File: config.mk
export PLATFORM = ihp-sg13g2
export DESIGN_NAME = psum_acc
export DESIGN_NICKNAME = d
export VERILOG_FILES = /design/src/rtl/psum_pkg.sv /design/src/rtl/psum_sat_add.sv /design/src/rtl/psum_acc.sv
export SDC_FILE = /design/constraint.sdc
export NUM_CORES = 1
export LEC_CHECK = 0
export ABC_CLOCK_PERIOD_IN_PS = 2500
export BUFFER_PORTS_ARGS = -buffer_cell sg13g2_buf_2
export CORE_UTILIZATION = 35
export DETAILED_ROUTE_END_ITERATION = 12
export SYNTH_ARGS = -nofsm -noshare
export SYNTH_HDL_FRONTEND = slang
export SYNTH_SLANG_ARGS = --single-unit
File: constraint.sdc
create_clock -name i_clk -period 2.5 [get_ports i_clk]
set_input_delay 0.75 -clock i_clk [delete_from_list [all_inputs] [get_ports i_clk]]
set_output_delay 0.75 -clock i_clk [all_outputs]
set_load 0.01 [all_outputs]
File: src/rtl/psum_pkg.sv
// Shared types and default widths for the partial-sum accumulator.
package psum_pkg;

    localparam int PSUM_MUL_W = 16;
    localparam int PSUM_ACC_W = 24;
    localparam int PSUM_LEN_W = 8;

    typedef enum logic [1:0] {
        ST_IDLE = 2'd0,
        ST_ACC  = 2'd1,
        ST_DONE = 2'd2
    } psum_state_e;

endpackage

File: src/rtl/psum_sat_add.sv
// ACC_W-bit signed adder with overflow flag and optional clamp to the signed range.
module psum_sat_add #(
    parameter int ACC_W  = 24,
    parameter bit SAT_EN = 1'b0
) (
    input  logic signed [ACC_W-1:0] i_a,
    input  logic signed [ACC_W-1:0] i_b,
    output logic signed [ACC_W-1:0] o_sum,
    output logic                    o_ovf
);

    logic [ACC_W:0] wide_s;

    // One guard bit exposes signed overflow; its value is the sign of the true sum.
    always_comb begin
        wide_s = {i_a[ACC_W-1], i_a} + {i_b[ACC_W-1], i_b};
        o_ovf  = wide_s[ACC_W] ^ wide_s[ACC_W-1];
        if (SAT_EN && o_ovf) begin
            if (wide_s[ACC_W]) begin
                o_sum = {1'b1, {(ACC_W-1){1'b0}}};
            end else begin
                o_sum = {1'b0, {(ACC_W-1){1'b1}}};
            end
        end else begin
            o_sum = wide_s[ACC_W-1:0];
        end
    end

endmodule

File: src/rtl/psum_acc.sv
// Accumulates a counted burst of signed products and hands the sum downstream.
// Define PSUM_ACC_SAT_EN for saturating adds and a live o_sat flag.
module psum_acc
    import psum_pkg::*;
#(
    parameter int MUL_W = PSUM_MUL_W,
    parameter int ACC_W = PSUM_ACC_W,
    parameter int LEN_W = PSUM_LEN_W
) (
    input  logic                    i_clk,
    input  logic                    i_resetn,
    input  logic                    i_start,
    input  logic [LEN_W-1:0]        i_len,
    input  logic                    i_valid,
    input  logic signed [MUL_W-1:0] i_mul,
    output logic                    o_in_ready,
    output logic                    o_out_valid,
    input  logic                    i_out_ready,
    output logic signed [ACC_W-1:0] o_psum,
    output logic                    o_sat
);

`ifdef PSUM_ACC_SAT_EN
    localparam bit SAT_EN = 1'b1;
`else
    localparam bit SAT_EN = 1'b0;
`endif

    psum_state_e             state_q, state_d;
    logic signed [ACC_W-1:0] acc_q, acc_d;
    logic [LEN_W-1:0]        cnt_q, cnt_d;
    logic [LEN_W-1:0]        len_q, len_d;
    logic                    sat_q, sat_d;
    logic                    in_rdy_q, in_rdy_d;
    logic                    out_vld_q, out_vld_d;
    logic signed [ACC_W-1:0] mul_ext_s;
    logic signed [ACC_W-1:0] add_sum_s;
    logic                    add_ovf_s;
    logic                    beat_s;

    assign mul_ext_s = ACC_W'(i_mul);
    assign beat_s    = i_valid & in_rdy_q;

    psum_sat_add #(
        .ACC_W  (ACC_W),
        .SAT_EN (SAT_EN)
    ) u_add (
        .i_a   (acc_q),
        .i_b   (mul_ext_s),
        .o_sum (add_sum_s),
        .o_ovf (add_ovf_s)
    );

    // Next-state, datapath and handshake flags; handshake flags follow the next state.
    always_comb begin
        state_d = state_q;
        acc_d   = acc_q;
        cnt_d   = cnt_q;
        len_d   = len_q;
        sat_d   = sat_q;
        case (state_q)
            ST_IDLE: begin
                if (i_start) begin
                    acc_d   = {ACC_W{1'b0}};
                    cnt_d   = {LEN_W{1'b0}};
                    sat_d   = 1'b0;
                    len_d   = i_len;
                    state_d = (i_len == {LEN_W{1'b0}}) ? ST_DONE : ST_ACC;
                end else begin
                    state_d = ST_IDLE;
                end
            end
            ST_ACC: begin
                if (beat_s) begin
                    acc_d = add_sum_s;
                    cnt_d = cnt_q + LEN_W'(1);
                    sat_d = sat_q | (SAT_EN & add_ovf_s);
                    if (cnt_q == len_q - LEN_W'(1)) begin
                        state_d = ST_DONE;
                    end else begin
                        state_d = ST_ACC;
                    end
                end else begin
                    state_d = ST_ACC;
                end
            end
            ST_DONE: begin
                if (i_out_ready) begin
                    state_d = ST_IDLE;
                end else begin
                    state_d = ST_DONE;
                end
            end
            default: begin
                state_d = ST_IDLE;
            end
        endcase
        in_rdy_d  = (state_d == ST_ACC);
        out_vld_d = (state_d == ST_DONE);
    end

    // State and datapath registers; reset discards any in-flight sum.
    always_ff @(posedge i_clk or negedge i_resetn) begin
        if (!i_resetn) begin
            state_q   <= ST_IDLE;
            acc_q     <= {ACC_W{1'b0}};
            cnt_q     <= {LEN_W{1'b0}};
            len_q     <= {LEN_W{1'b0}};
            sat_q     <= 1'b0;
            in_rdy_q  <= 1'b0;
            out_vld_q <= 1'b0;
        end else begin
            state_q   <= state_d;
            acc_q     <= acc_d;
            cnt_q     <= cnt_d;
            len_q     <= len_d;
            sat_q     <= sat_d;
            in_rdy_q  <= in_rdy_d;
            out_vld_q <= out_vld_d;
        end
    end

    assign o_in_ready  = in_rdy_q;
    assign o_out_valid = out_vld_q;
    assign o_psum      = acc_q;
    assign o_sat       = sat_q;

endmodule

# Word level (Yosys, flattened, before mapping)
# Index checks and enable logic that the tools add are counted.
# word_totals
reg_bits	44
in_bits	29
# op_classes
add_sub_neg	3
n_eq_ne	7
muxes	12
bitwise_logic	1
reduce_logical	5
# ops
op	count
2-to-1 mux 24 bit	2
one-hot mux 24 bit (2 select lines)	1
adder 24 x 16 -> 24 bit	1
2-to-1 mux 8 bit	2
one-hot mux 8 bit (2 select lines)	1
2-to-1 mux 2 bit	5
adder 8 x 1 -> 8 bit (second input constant)	1
== test 8 bit	1
logical NOT 8 bit	1
subtractor 8 x 1 -> 8 bit (second input constant)	1
one-hot mux 2 bit (3 select lines)	1
== test 2 x 1 -> 1 bit (second input constant)	2
== test 2 bit (second input constant)	2
inequality test 2 bit (second input constant)	2
AND reduction 3 bit	1
logical NOT 2 bit	1
AND reduction 2 bit	1
nonzero test 2 bit	1
bitwise AND 1 bit	1

# Logic depth before layout (Yosys ltp)
# Gate-level depths: netlist (run 1).
# depth
word_depth	6
mapped_depth	12
mapped_depth_nobuf	9

# Cells and area by module
# Synthesis (run 1) repeated with hierarchy kept, for this count alone.
# hier_totals
hier_cells	371
area_unflattened_um2	5480.1
# modules_own_cells
module	n_inst	cells_per_inst	area_per_inst_um2
psum_acc	1	178	3462.7
psum_sat_add	1	193	2017.3

# Worst setup path after synthesis (run 1)
# OpenSTA, ideal clock, no wires.
# synth_path
kind	input to register
from	input i_mul[5]
to	register acc_q[15] (netlist: o_psum[15])
setup_time_ps	119
arrival_time_ps	2074
t_required_ps	2381
setup_slack_ps	307
path_stages	11
cell_sequence	or2_2 and4_1 a221oi_1 a22oi_1 nor4_2 o21ai_1 buf_4 and2_1 buf_4 xnor2_1 a21o_1
# synth_between
elab_chain_cells	3
# synth_lines
element	line_no	text
start, declared	psum_acc.sv:15	input logic signed [MUL_W-1:0] i_mul,
adder 24 x 16 -> 24 bit	psum_sat_add.sv:16	wide_s = {i_a[ACC_W-1], i_a} + {i_b[ACC_W-1], i_b};
2-to-1 mux 24 bit	psum_acc.sv:74	if (beat_s) begin
one-hot mux 24 bit (2 select lines)	psum_acc.sv:61	case (state_q)
end signal, assigned	psum_acc.sv:106	acc_q <= {ACC_W{1'b0}};
end, declared	psum_acc.sv:30	logic signed [ACC_W-1:0] acc_q, acc_d;
# No other way between the ends. The select of a mux whose other input is x is not followed.
# A chain may end at the register's enable or synchronous reset.

# Worst setup path after layout (run 1)
# layout_path
from	input i_mul[9]
to	register acc_q[18] (netlist: o_psum[18])
# Same word-level chain as after synthesis.

==> flow_metrics.py, run 1 <==
metrics = {
    "critical_path": {
        "path_buf_inv": 2,
        "crit_start": "i_mul[9]",
        "r2r-start": "o_psum[9]$_DFFE_PN0P_",
        "startpoint_type": "input port",
        "r2r_cells": 10,
        "path_cells": "buf_2 > xnor2_1 > nor4_1 > nand3_1 > a22oi_1 > nor4_2 > o21ai_1 > buf_1 > nand4_1 > nand4_1 > nand4_1",
        "worst_path_largest_cell_delay_ns": 0.29,
        "reg2reg_to": "o_psum[18]$_DFFE_PN0P_",
        "cp.required_ns": 2.60,
        "critPathTopFamily": "simple AND/OR/NAND/NOR gates",
        "cpMaxStageDelayCell": "nor4_1",
        "reg2reg_slack_ns": 0.57,
        "cpMostUsedCell": "nand4_1",
        "critPathArrivalTime_ns": 2.38,
        "crit_type": "input port to flip-flop",
        "critPathMaxFanout": 6,
        "endpoint_kind": "flip-flop",
    },
    "clocking": {
        "root_buffer": "buf_4",
        "h-tree-depth": 3,
        "clock_sinks": 42,
        "cts_max_path_buffers": 2,
        "postCtsSetupRepairBufs": 0,
        "cts_tree": "done",
        "insertion_delay_ns": 0.23,
        "numCtsBuffers": 9,
        "cts_resized": 0,
        "ctsHoldBuffers": 0,
        "clkTransAtPathRegs_ns": 0.05,
    },
    "global_routing": {
        "grt_max_degree": 9,
        "antenna_found_initial": 0,
        "grt_pass1_wl_um": 19300,
        "grt_pass1_vias": 3129,
        "grtUsageTotal_pct": 6.17,
        "grt-ovfl-total": 0,
    },
    "cells_and_area": {
        "fillers": 1051,
        "num-nets-final": 517,
        "stdcell_area_um2": 6410,
        "drive_gt1_share_pct": 14.4,
        "antenna-diode-count": 0,
        "stdcell_count": 492,
        "area_growth_pct": 8.84,
    },
    "drt": {
        "drt_wl_total_um": 12100,
        "dr.pass1.iters": 4,
        "drtAntennaViolNets": 0,
        "routed_via_density": 6.36,
        "vias": 3128,
        "first_iter_violations": 185,
        "dr_wl_metal3_um": 5300,
        "metal2_length_um": 6570,
        "wl_per_cell_um": 24.7,
        "wl_metal4_um": 272,
        "route.detailed.drc": 0,
    },
    "sta": {
        "setup_viol": 0,
        "tightest_slew_ns": 0.390,
        "drv_fanout": 0,
        "tns_ns": 0,
        "hold_viol": 0,
        "period_share_pct": 91.2,
        "fmax_ghz": 0.439,
        "slew_viol_final": 0,
        "slew-limit-headroom_pct": 84.4,
        "fin_worst_skew_ns": 0.00595,
        "grt_setup_unrepaired": "no",
        "fin_ws_ns": 0.221,
        "post-route-min-period_ns": 2.28,
    },
    "floorplanning": {
        "rows": 33,
        "io_pins": 56,
        "nWellTaps": 0,
        "dieArea_um2": 27100,
        "initial_core_util_pct": 36.6,
        "die_x_um": 165,
        "core_area_um2": 16100,
        "dieHeight_um": 165,
    },
    "place": {
        "placed_cells": 477,
        "dp_hpwl_um": 9600,
        "dpl_cell_area_um2": 6250,
        "dp_slack_ns": -0.000806,
        "io_buffers": 54,
        "place_congestion": 0.483,
    },
    "job": {
        "drv_cap": 0,
    },
    "hold_path": {
        "worstHoldPathCells": 1,
        "hold_path_startpoint": "o_out_valid$_DFF_PN0_",
        "min_to": "state_q[0]$_DFF_PN0_",
        "hp-class": "flip-flop to flip-flop",
    },
    "power": {
        "power_density_nw_per_um2": 479,
        "max-vdd-ir-drop_mv": 3.89,
        "p_int_mw": 2.02,
        "switchingPower_mw": 1.05,
        "clock_power_share_pct": 9.7,
        "pwr-share-comb_pct": 40.4,
        "power.leakage_nw": 626,
        "p_seq_share_pct": 49.9,
        "swShare_pct": 34.3,
    },
    "synthesis": {
        "synth_area_um2": 5890,
        "synth_cells": 422,
        "synth_top_area_share_pct": 34.9,
        "ys_seq_area_share_pct": 34.9,
        "yosys_warnings": 1,
        "yosysTopAreaCell": "dfrbpq_1",
        "synth_area_leaders": "dfrbpq_1 35%, o21ai_1 6.6%, nand2_1 5.7%, mux2_1 4.9%, nor2_1 4.8%",
        "synthDistinctLibCells": 35,
        "synth_area_per_cell_um2": 14.0,
        "syn_nets": 451,
        "synth-seq-cells": 42,
    },
    "outcome": {
        "outcome": "finished clean",
    },
}
flip-flops by register name (all words and copies together), names as in the netlist:
name         cells
state_q          1
o_out_valid      1
len_q            8
cnt_q            8
o_psum          24
cell families after synthesis:
kind of cell | after synthesis | share of synthesized area, %
AND/OR/NAND/NOR | 194 | 29.0
buffers and inverters | 47 | 7.64
flip-flops | 42 | 34.9
AO/OA/AOI/OAI | 90 | 15.5
other | 1 | 0.123
XOR/XNOR | 32 | 7.88
multiplexers | 16 | 4.93
layer usage:
layer	share of wire (%)	GRT usage (%)	vias to the layer above
Metal3	44	9.68	56
Metal4	2.2	0.0505	0
Metal5	0	0	-
Metal2	54	15.6	1458
Metal1	-	-	1614
cell usage in the layout (no fill, tap or decap), types with 14 or more instances in the layout:
master / Yosys / layout
xor2_1: 14 / 14
o21ai_1: 43 / 43
a21o_1: 15 / 15
xnor2_1: 18 / 18
nand2b_1: 15 / 15
buf_1: 11 / 28
inv_1: 18 / 24
a21oi_1: 21 / 21
mux2_1: 16 / 16
nand3_1: 21 / 21
nor3_1: 21 / 21
nor2_1: 39 / 39
buf_2: 5 / 55
dfrbpq_1: 42 / 42
nand2_1: 46 / 46
final cells by class:
class / instances / area (um2) / share of cell area [%]
Inverter: 19 / 105 / 1.64
Multi-Input combinational cell: 332 / 3380 / 52.7
Timing Repair Buffer: 83 / 702 / 10.9
Tie cell: 1 / 7.26 / 0.113
Clock inverter: 6 / 32.7 / 0.509
Clock buffer: 9 / 131 / 2.04
Sequential cell: 42 / 2060 / 32.1
worst max path at each step:
stage,to,slack [ns],depth (start not counted)
final,o_psum[18]$_DFFE_PN0P_,0.22,11
after detailed placement,o_psum[18]$_DFFE_PN0P_,-0.0008,11
after CTS,o_psum[18]$_DFFE_PN0P_,0.26,11
after global routing,o_psum[18]$_DFFE_PN0P_,0.08,11
after floorplan,o_psum[15]$_DFFE_PN0P_,0.31,11
after global placement,o_psum[16]$_DFFE_PN0P_,0.15,10
Yosys cell counts:
cell type and instances:
inv_2 1, nand2_2 1, or2_2 3, and3_1 3
and4_1 1, a221oi_1 6, nand2b_1 15, or4_1 1
inv_1 18, buf_8 5, or2_1 2, mux2_1 16
nor2_1 39, xnor2_1 18, buf_4 7, buf_1 11
nand2_1 46, o21ai_1 43, nor4_1 5, and2_1 13
a21o_1 15, buf_2 5, nor2b_1 4, dfrbpq_1 42
a22oi_1 5, nor4_2 1, nor3_1 21, xor2_1 14
or3_1 5, tielo 1, nand3_1 21, or4_2 1
nand4_1 8, a21oi_1 21, nand3b_1 4
per-stage QoR:
| stage | power [mW] | hold WS, ns | util (%) |
|---|---|---|---|
| after global routing | 3.31 | 0.354 | 39.8 |
| after floorplan | 2.43 | 0.300 | - |
| after detailed placement | 2.78 | 0.316 | 38.8 |
| after global placement | 2.75 | 0.312 | 38.8 |
| final | 3.07 | 0.335 | 39.8 |
| after CTS | 3.10 | 0.332 | 39.8 |
power groups by stage:
stage | sequential (mW) | combinational, mW | clock [mW]
after floorplan | 1.49 | 0.940 | 0
after global placement | 1.53 | 1.21 | 0
after detailed placement | 1.54 | 1.24 | 0
after CTS | 1.54 | 1.25 | 0.313
after global routing | 1.57 | 1.40 | 0.342
final | 1.53 | 1.24 | 0.298
Power figures use the tool's default switching activity.
==> run 2: changes to the inputs <==
ABC_CLOCK_PERIOD_IN_PS = 1900   (was 2500)
clock period = 1.9 ns   (was 2.5 ns; I/O delays follow)
==> flow_metrics.py, run 2 (synthesized netlist as in run 1, its figures left out) <==
metrics = {
    "outcome": {
        "outcome": "finished, violations left",
        "violations": "setup timing",
    },
    "clocking": {
        "numCtsBuffers": 9,
        "clkTransAtPathRegs_ns": 0.05,
        "ctsHoldBuffers": 0,
        "h-tree-depth": 3,
        "cts_max_path_buffers": 2,
        "cts_tree": "done",
        "root_buffer": "buf_4",
        "insertion_delay_ns": 0.23,
        "clock_sinks": 42,
    },
    "power": {
        "max-vdd-ir-drop_mv": 7.24,
        "power.leakage_nw": 596,
        "finalPower_mw": 4.27,
        "power_density_nw_per_um2": 603,
    },
    "floorplanning": {
        "dieArea_um2": 27100,
        "core_area_um2": 16100,
        "io_pins": 56,
        "die_x_um": 165,
        "initial_core_util_pct": 36.6,
        "rows": 33,
        "nWellTaps": 0,
        "dieHeight_um": 165,
    },
    "place": {
        "dp_slack_ns": -0.214,
        "io_buffers": 54,
        "dp_hpwl_um": 10000,
        "place_congestion": 0.493,
        "dpl_cell_area_um2": 6670,
        "placed_cells": 532,
    },
    "cells_and_area": {
        "mostFrequentLayoutCells": "96 x buf_1, 56 x buf_2, 44 x nand2_1, 43 x o21ai_1, 42 x dfrbpq_1",
        "area_growth_pct": 20.2,
        "stdcell_area_um2": 7080,
        "antenna-diode-count": 0,
        "num-nets-final": 591,
        "final_common_cell": "buf_1",
        "fin_util_pct": 44.0,
        "largest_reg_flops": 24,
        "stdcell_count": 566,
        "fillers": 1006,
        "drive_gt1_share_pct": 14.5,
    },
    "sta": {
        "whs_ns": 0.325,
        "setup_viol": 7,
        "post-route-min-period_ns": 1.99,
        "tightest_slew_ns": 0.376,
        "fin_worst_skew_ns": 0.00612,
        "slew_viol_final": 0,
        "fmax_ghz": 0.503,
        "grt_setup_unrepaired": "yes",
        "slew-limit-headroom_pct": 85.0,
        "tns_ns": -0.348,
        "hold_viol": 0,
        "fin_ws_ns": -0.0889,
        "drv_fanout": 0,
        "period_share_pct": 105,
    },
    "drt": {
        "drt_wl_total_um": 13100,
        "wl_metal4_um": 454,
        "vias": 3352,
        "dr_wl_metal3_um": 5710,
        "route.detailed.drc": 0,
        "routed_via_density": 5.92,
        "wl_per_cell_um": 23.2,
        "dr.pass1.iters": 4,
        "top_layer": "Metal5",
        "first_iter_violations": 212,
        "drtAntennaViolNets": 0,
        "metal2_length_um": 6930,
    },
    "critical_path": {
        "crit_type": "input port to flip-flop",
        "startpoint_type": "input port",
        "endpoint_kind": "flip-flop",
        "critPathMaxFanout": 3,
        "cp.required_ns": 2.01,
        "critPathArrivalTime_ns": 2.10,
    },
    "global_routing": {
        "grt-ovfl-total": 0,
        "grt_pass1_vias": 3410,
        "grt_max_degree": 9,
        "antenna_found_initial": 0,
        "grtUsageTotal_pct": 6.53,
        "grt_pass1_wl_um": 20600,
    },
    "job": {
        "drv_cap": 0,
    },
    "hold_path": {
        "hp-class": "flip-flop to flip-flop",
    },
}
-- run 2: cell count changes in the layout (fill, tap and decap cells not counted), sizes merged --
cell and change:
buf +74
-- run 2: critical path: stages --
cell     delay (ns)
buf_8          0.06
or2_2          0.15
buf_1          0.08
buf_1          0.06
buf_1          0.06
buf_1          0.07
buf_1          0.06
buf_1          0.06
buf_1          0.07
buf_1          0.07
buf_1          0.07
buf_1          0.06
buf_1          0.07
buf_1          0.07
buf_1          0.07
o21ai_1        0.07
xor2_1         0.16
a21o_1         0.12
a21o_1         0.10
-- run 2: per-layer routing --
| metal | track usage (%) | vias to the layer above |
|---|---|---|
| Metal1 | - | 1769 |
| Metal3 | 10.4 | 79 |
| Metal5 | 0 | - |
| Metal2 | 16.2 | 1498 |
| Metal4 | 0.236 | 6 |
-- run 2: worst paths after layout --
| check | start | to | slack (ns) | cells past startpoint |
|---|---|---|---|---|
| worst max-delay path | i_mul[5] | o_psum[6]$_DFFE_PN0P_ | -0.09 | 19 |
| worst max register to register | o_psum[4]$_DFFE_PN0P_ | o_psum[22]$_DFFE_PN0P_ | 0 | 12 |
| max in group asynchronous | i_resetn | len_q[4]$_DFFE_PN0P_ | 0.87 | 3 |
| worst min-delay path | o_out_valid$_DFF_PN0_ | state_q[0]$_DFF_PN0_ | 0.33 | 1 |
| min in group asynchronous | i_resetn | cnt_q[0]$_DFFE_PN0P_ | 0.59 | 1 |
| worst min register to register | o_out_valid$_DFF_PN0_ | state_q[0]$_DFF_PN0_ | 0.33 | 1 |
-- run 2: final cells by class --
class                           count  area (um2)  share of cell area, %
Timing Repair Buffer              157        1340                   19.0
Inverter                           19         105                   1.49
Clock inverter                      6        32.7                  0.461
Sequential cell                    42        2060                   29.1
Multi-Input combinational cell    332        3400                   48.1
Clock buffer                        9         131                   1.84
Tie cell                            1        7.26                  0.102
-- run 2: timing repair --
| action | in CTS | in global routing |
|---|---|---|
| endpoints found under the setup margin | 0 | 6 |
| resized for setup | 0 | 11 |
| setup buffers | 0 | 19 |
-- run 2: where the power goes --
group,internal [mW],switching [mW]
clock,0.184,0.217
combinational,0.899,0.957
sequential,1.71,0.302
total,2.79,1.48
==> run 3: changes to the inputs <==
--- a/config.mk
+++ b/config.mk
@@ -11,2 +11,3 @@
 export DETAILED_ROUTE_END_ITERATION = 12
+export SLEW_MARGIN = 20
 export SYNTH_ARGS = -nofsm -noshare
==> constraint.sdc (replaced) <==
create_clock -name i_clk -period 1.9 [get_ports i_clk]
set_input_delay 0.285 -clock i_clk [delete_from_list [all_inputs] [get_ports i_clk]]
set_output_delay 0.285 -clock i_clk [all_outputs]
set_load 0.01 [all_outputs]
==> flow_metrics.py, run 3 (synthesized netlist as in run 1, its figures left out) <==
metrics = {
    "sta": {
        "post-route-min-period_ns": 1.76,
        "setup_viol": 0,
        "drv_fanout": 0,
        "slew_viol_final": 0,
        "period_share_pct": 92.8,
        "fmax_ghz": 0.567,
        "hold_viol": 0,
        "fin_worst_skew_ns": 0.00949,
        "slew-limit-headroom_pct": 85.2,
        "tns_ns": 0,
        "tightest_slew_ns": 0.371,
    },
    "critical_path": {
        "reg2reg_slack_ns": 0.14,
        "critPathMaxFanout": 5,
        "critPathArrivalTime_ns": 1.89,
        "crit_type": "flip-flop to flip-flop",
        "cp.required_ns": 2.02,
        "reg2reg_to": "o_psum[23]$_DFFE_PN0P_",
        "r2r_cells": 10,
        "endpoint_kind": "flip-flop",
        "startpoint_type": "flip-flop",
        "r2r-start": "o_psum[4]$_DFFE_PN0P_",
    },
    "floorplanning": {
        "rows": 33,
        "initial_core_util_pct": 36.6,
        "core_area_um2": 16100,
        "dieArea_um2": 27100,
        "io_pins": 56,
        "dieHeight_um": 165,
        "nWellTaps": 0,
        "die_x_um": 165,
    },
    "drt": {
        "vias": 3122,
        "dr.pass1.iters": 4,
        "wl_per_cell_um": 23.7,
        "metal2_length_um": 6720,
        "dr_wl_metal3_um": 5160,
        "drtAntennaViolNets": 0,
        "drt_wl_total_um": 12100,
        "first_iter_violations": 199,
        "wl_metal4_um": 265,
        "routed_via_density": 6.09,
        "route.detailed.drc": 0,
    },
    "place": {
        "dpl_cell_area_um2": 6370,
        "io_buffers": 54,
        "placed_cells": 492,
        "dp_hpwl_um": 9630,
        "place_congestion": 0.491,
    },
    "global_routing": {
        "grtUsageTotal_pct": 6.23,
        "antenna_found_initial": 0,
        "grt_pass1_vias": 3176,
        "grt-ovfl-total": 0,
        "grt_max_degree": 9,
        "grt_pass1_wl_um": 19600,
    },
    "clocking": {
        "h-tree-depth": 3,
        "clock_sinks": 42,
        "root_buffer": "buf_4",
        "insertion_delay_ns": 0.24,
        "numCtsBuffers": 9,
        "clkTransAtPathRegs_ns": 0.05,
        "cts_max_path_buffers": 2,
        "cts_tree": "done",
    },
    "cells_and_area": {
        "num-nets-final": 538,
        "final_common_cell": "buf_2",
        "antenna-diode-count": 0,
        "drive_gt1_share_pct": 16.8,
        "mostFrequentLayoutCells": "62 x buf_2, 44 x nand2_1, 43 x o21ai_1, 42 x buf_1, 39 x nor2_1",
        "largest_reg_flops": 24,
        "area_growth_pct": 12.2,
        "stdcell_count": 513,
        "fillers": 1063,
        "stdcell_area_um2": 6610,
    },
    "power": {
        "power_density_nw_per_um2": 625,
        "p_seq_share_pct": 48.6,
        "power.leakage_nw": 613,
        "p_int_mw": 2.71,
        "switchingPower_mw": 1.41,
        "max-vdd-ir-drop_mv": 6.71,
        "clock_power_share_pct": 9.7,
        "swShare_pct": 34.2,
        "pwr-share-comb_pct": 41.7,
    },
    "hold_path": {
        "hp-class": "input port to flip-flop",
        "min_to": "len_q[6]$_DFFE_PN0P_",
        "worstHoldPathCells": 3,
        "hold_path_startpoint": "i_len[6]",
    },
    "outcome": {
        "outcome": "finished clean",
    },
    "job": {
        "drv_cap": 0,
    },
}
-- run 3: timing repair --
item	4_1_cts	5_1_grt
setup buffers	0	6
hold buffers	0	0
endpoints found under the setup margin	0	10
gates resized for setup	0	10
-- run 3: worst max-delay path, cell delays in order (launching register included) --
cell      delay [ns]
dfrbpq_2        0.22
or2_2           0.10
nand4_1         0.12
or4_2           0.27
buf_1           0.10
a221oi_1        0.23
nand2b_2        0.17
nand2_2         0.07
mux2_1          0.14
a21o_1          0.12
a21o_1          0.11
-- run 3: power groups by stage --
stage          clock (mW)  combinational [mW]  sequential (mW)
2_1_floorplan           0                1.24             1.96
3_3_place_gp            0                1.65             2.01
3_5_place_dp            0                1.68             2.02
4_1_cts             0.415                1.69             2.01
5_1_grt             0.457                1.92             2.06
6_report            0.402                1.72             2.01
-- run 3: stage by stage --
step | setup WS, ns | util, % | total power [mW] | hold WS (ns)
6_report | 0.137 | 41.0 | 4.13 | 0.232
5_1_grt | -0.00244 | 41.0 | 4.44 | 0.209
4_1_cts | 0.0135 | 40.6 | 4.11 | 0.215
3_5_place_dp | -0.0510 | 39.5 | 3.70 | 0.322
3_3_place_gp | -0.0137 | 39.5 | 3.65 | 0.313
2_1_floorplan | 0.172 | - | 3.19 | 0.300
-- run 3: cell type report --
type	instances	area [um2]	area share, %
inverter	19	105	1.59
sequential	42	2060	31.2
clock buffer	9	131	1.98
clock inverter	6	32.7	0.494
multi-input combinational	332	3400	51.5
tie	1	7.26	0.110
timing repair buffer	104	867	13.1
-- run 3: worst max-delay path by stage --
stage                               start                     end  slack, ns  cells after the start
detailed placement               i_mul[4]  o_psum[23]$_DFFE_PN0P_      -0.05                     11
global placement                 i_mul[0]  o_psum[23]$_DFFE_PN0P_      -0.01                     11
floorplan                        i_mul[5]  o_psum[15]$_DFFE_PN0P_       0.17                     11
finish              o_psum[4]$_DFFE_PN0P_  o_psum[23]$_DFFE_PN0P_       0.14                     10
CTS                 o_psum[4]$_DFFE_PN0P_  o_psum[23]$_DFFE_PN0P_       0.01                     10
global route        o_psum[9]$_DFFE_PN0P_  o_psum[18]$_DFFE_PN0P_     -0.002                     11
-- run 3: per-layer routing --
layer   part of all wire (%)  global-route usage [%]
Metal2                    55                    15.9
Metal3                    43                    9.64
Metal4                   2.2                       0
Metal5                     0                       0
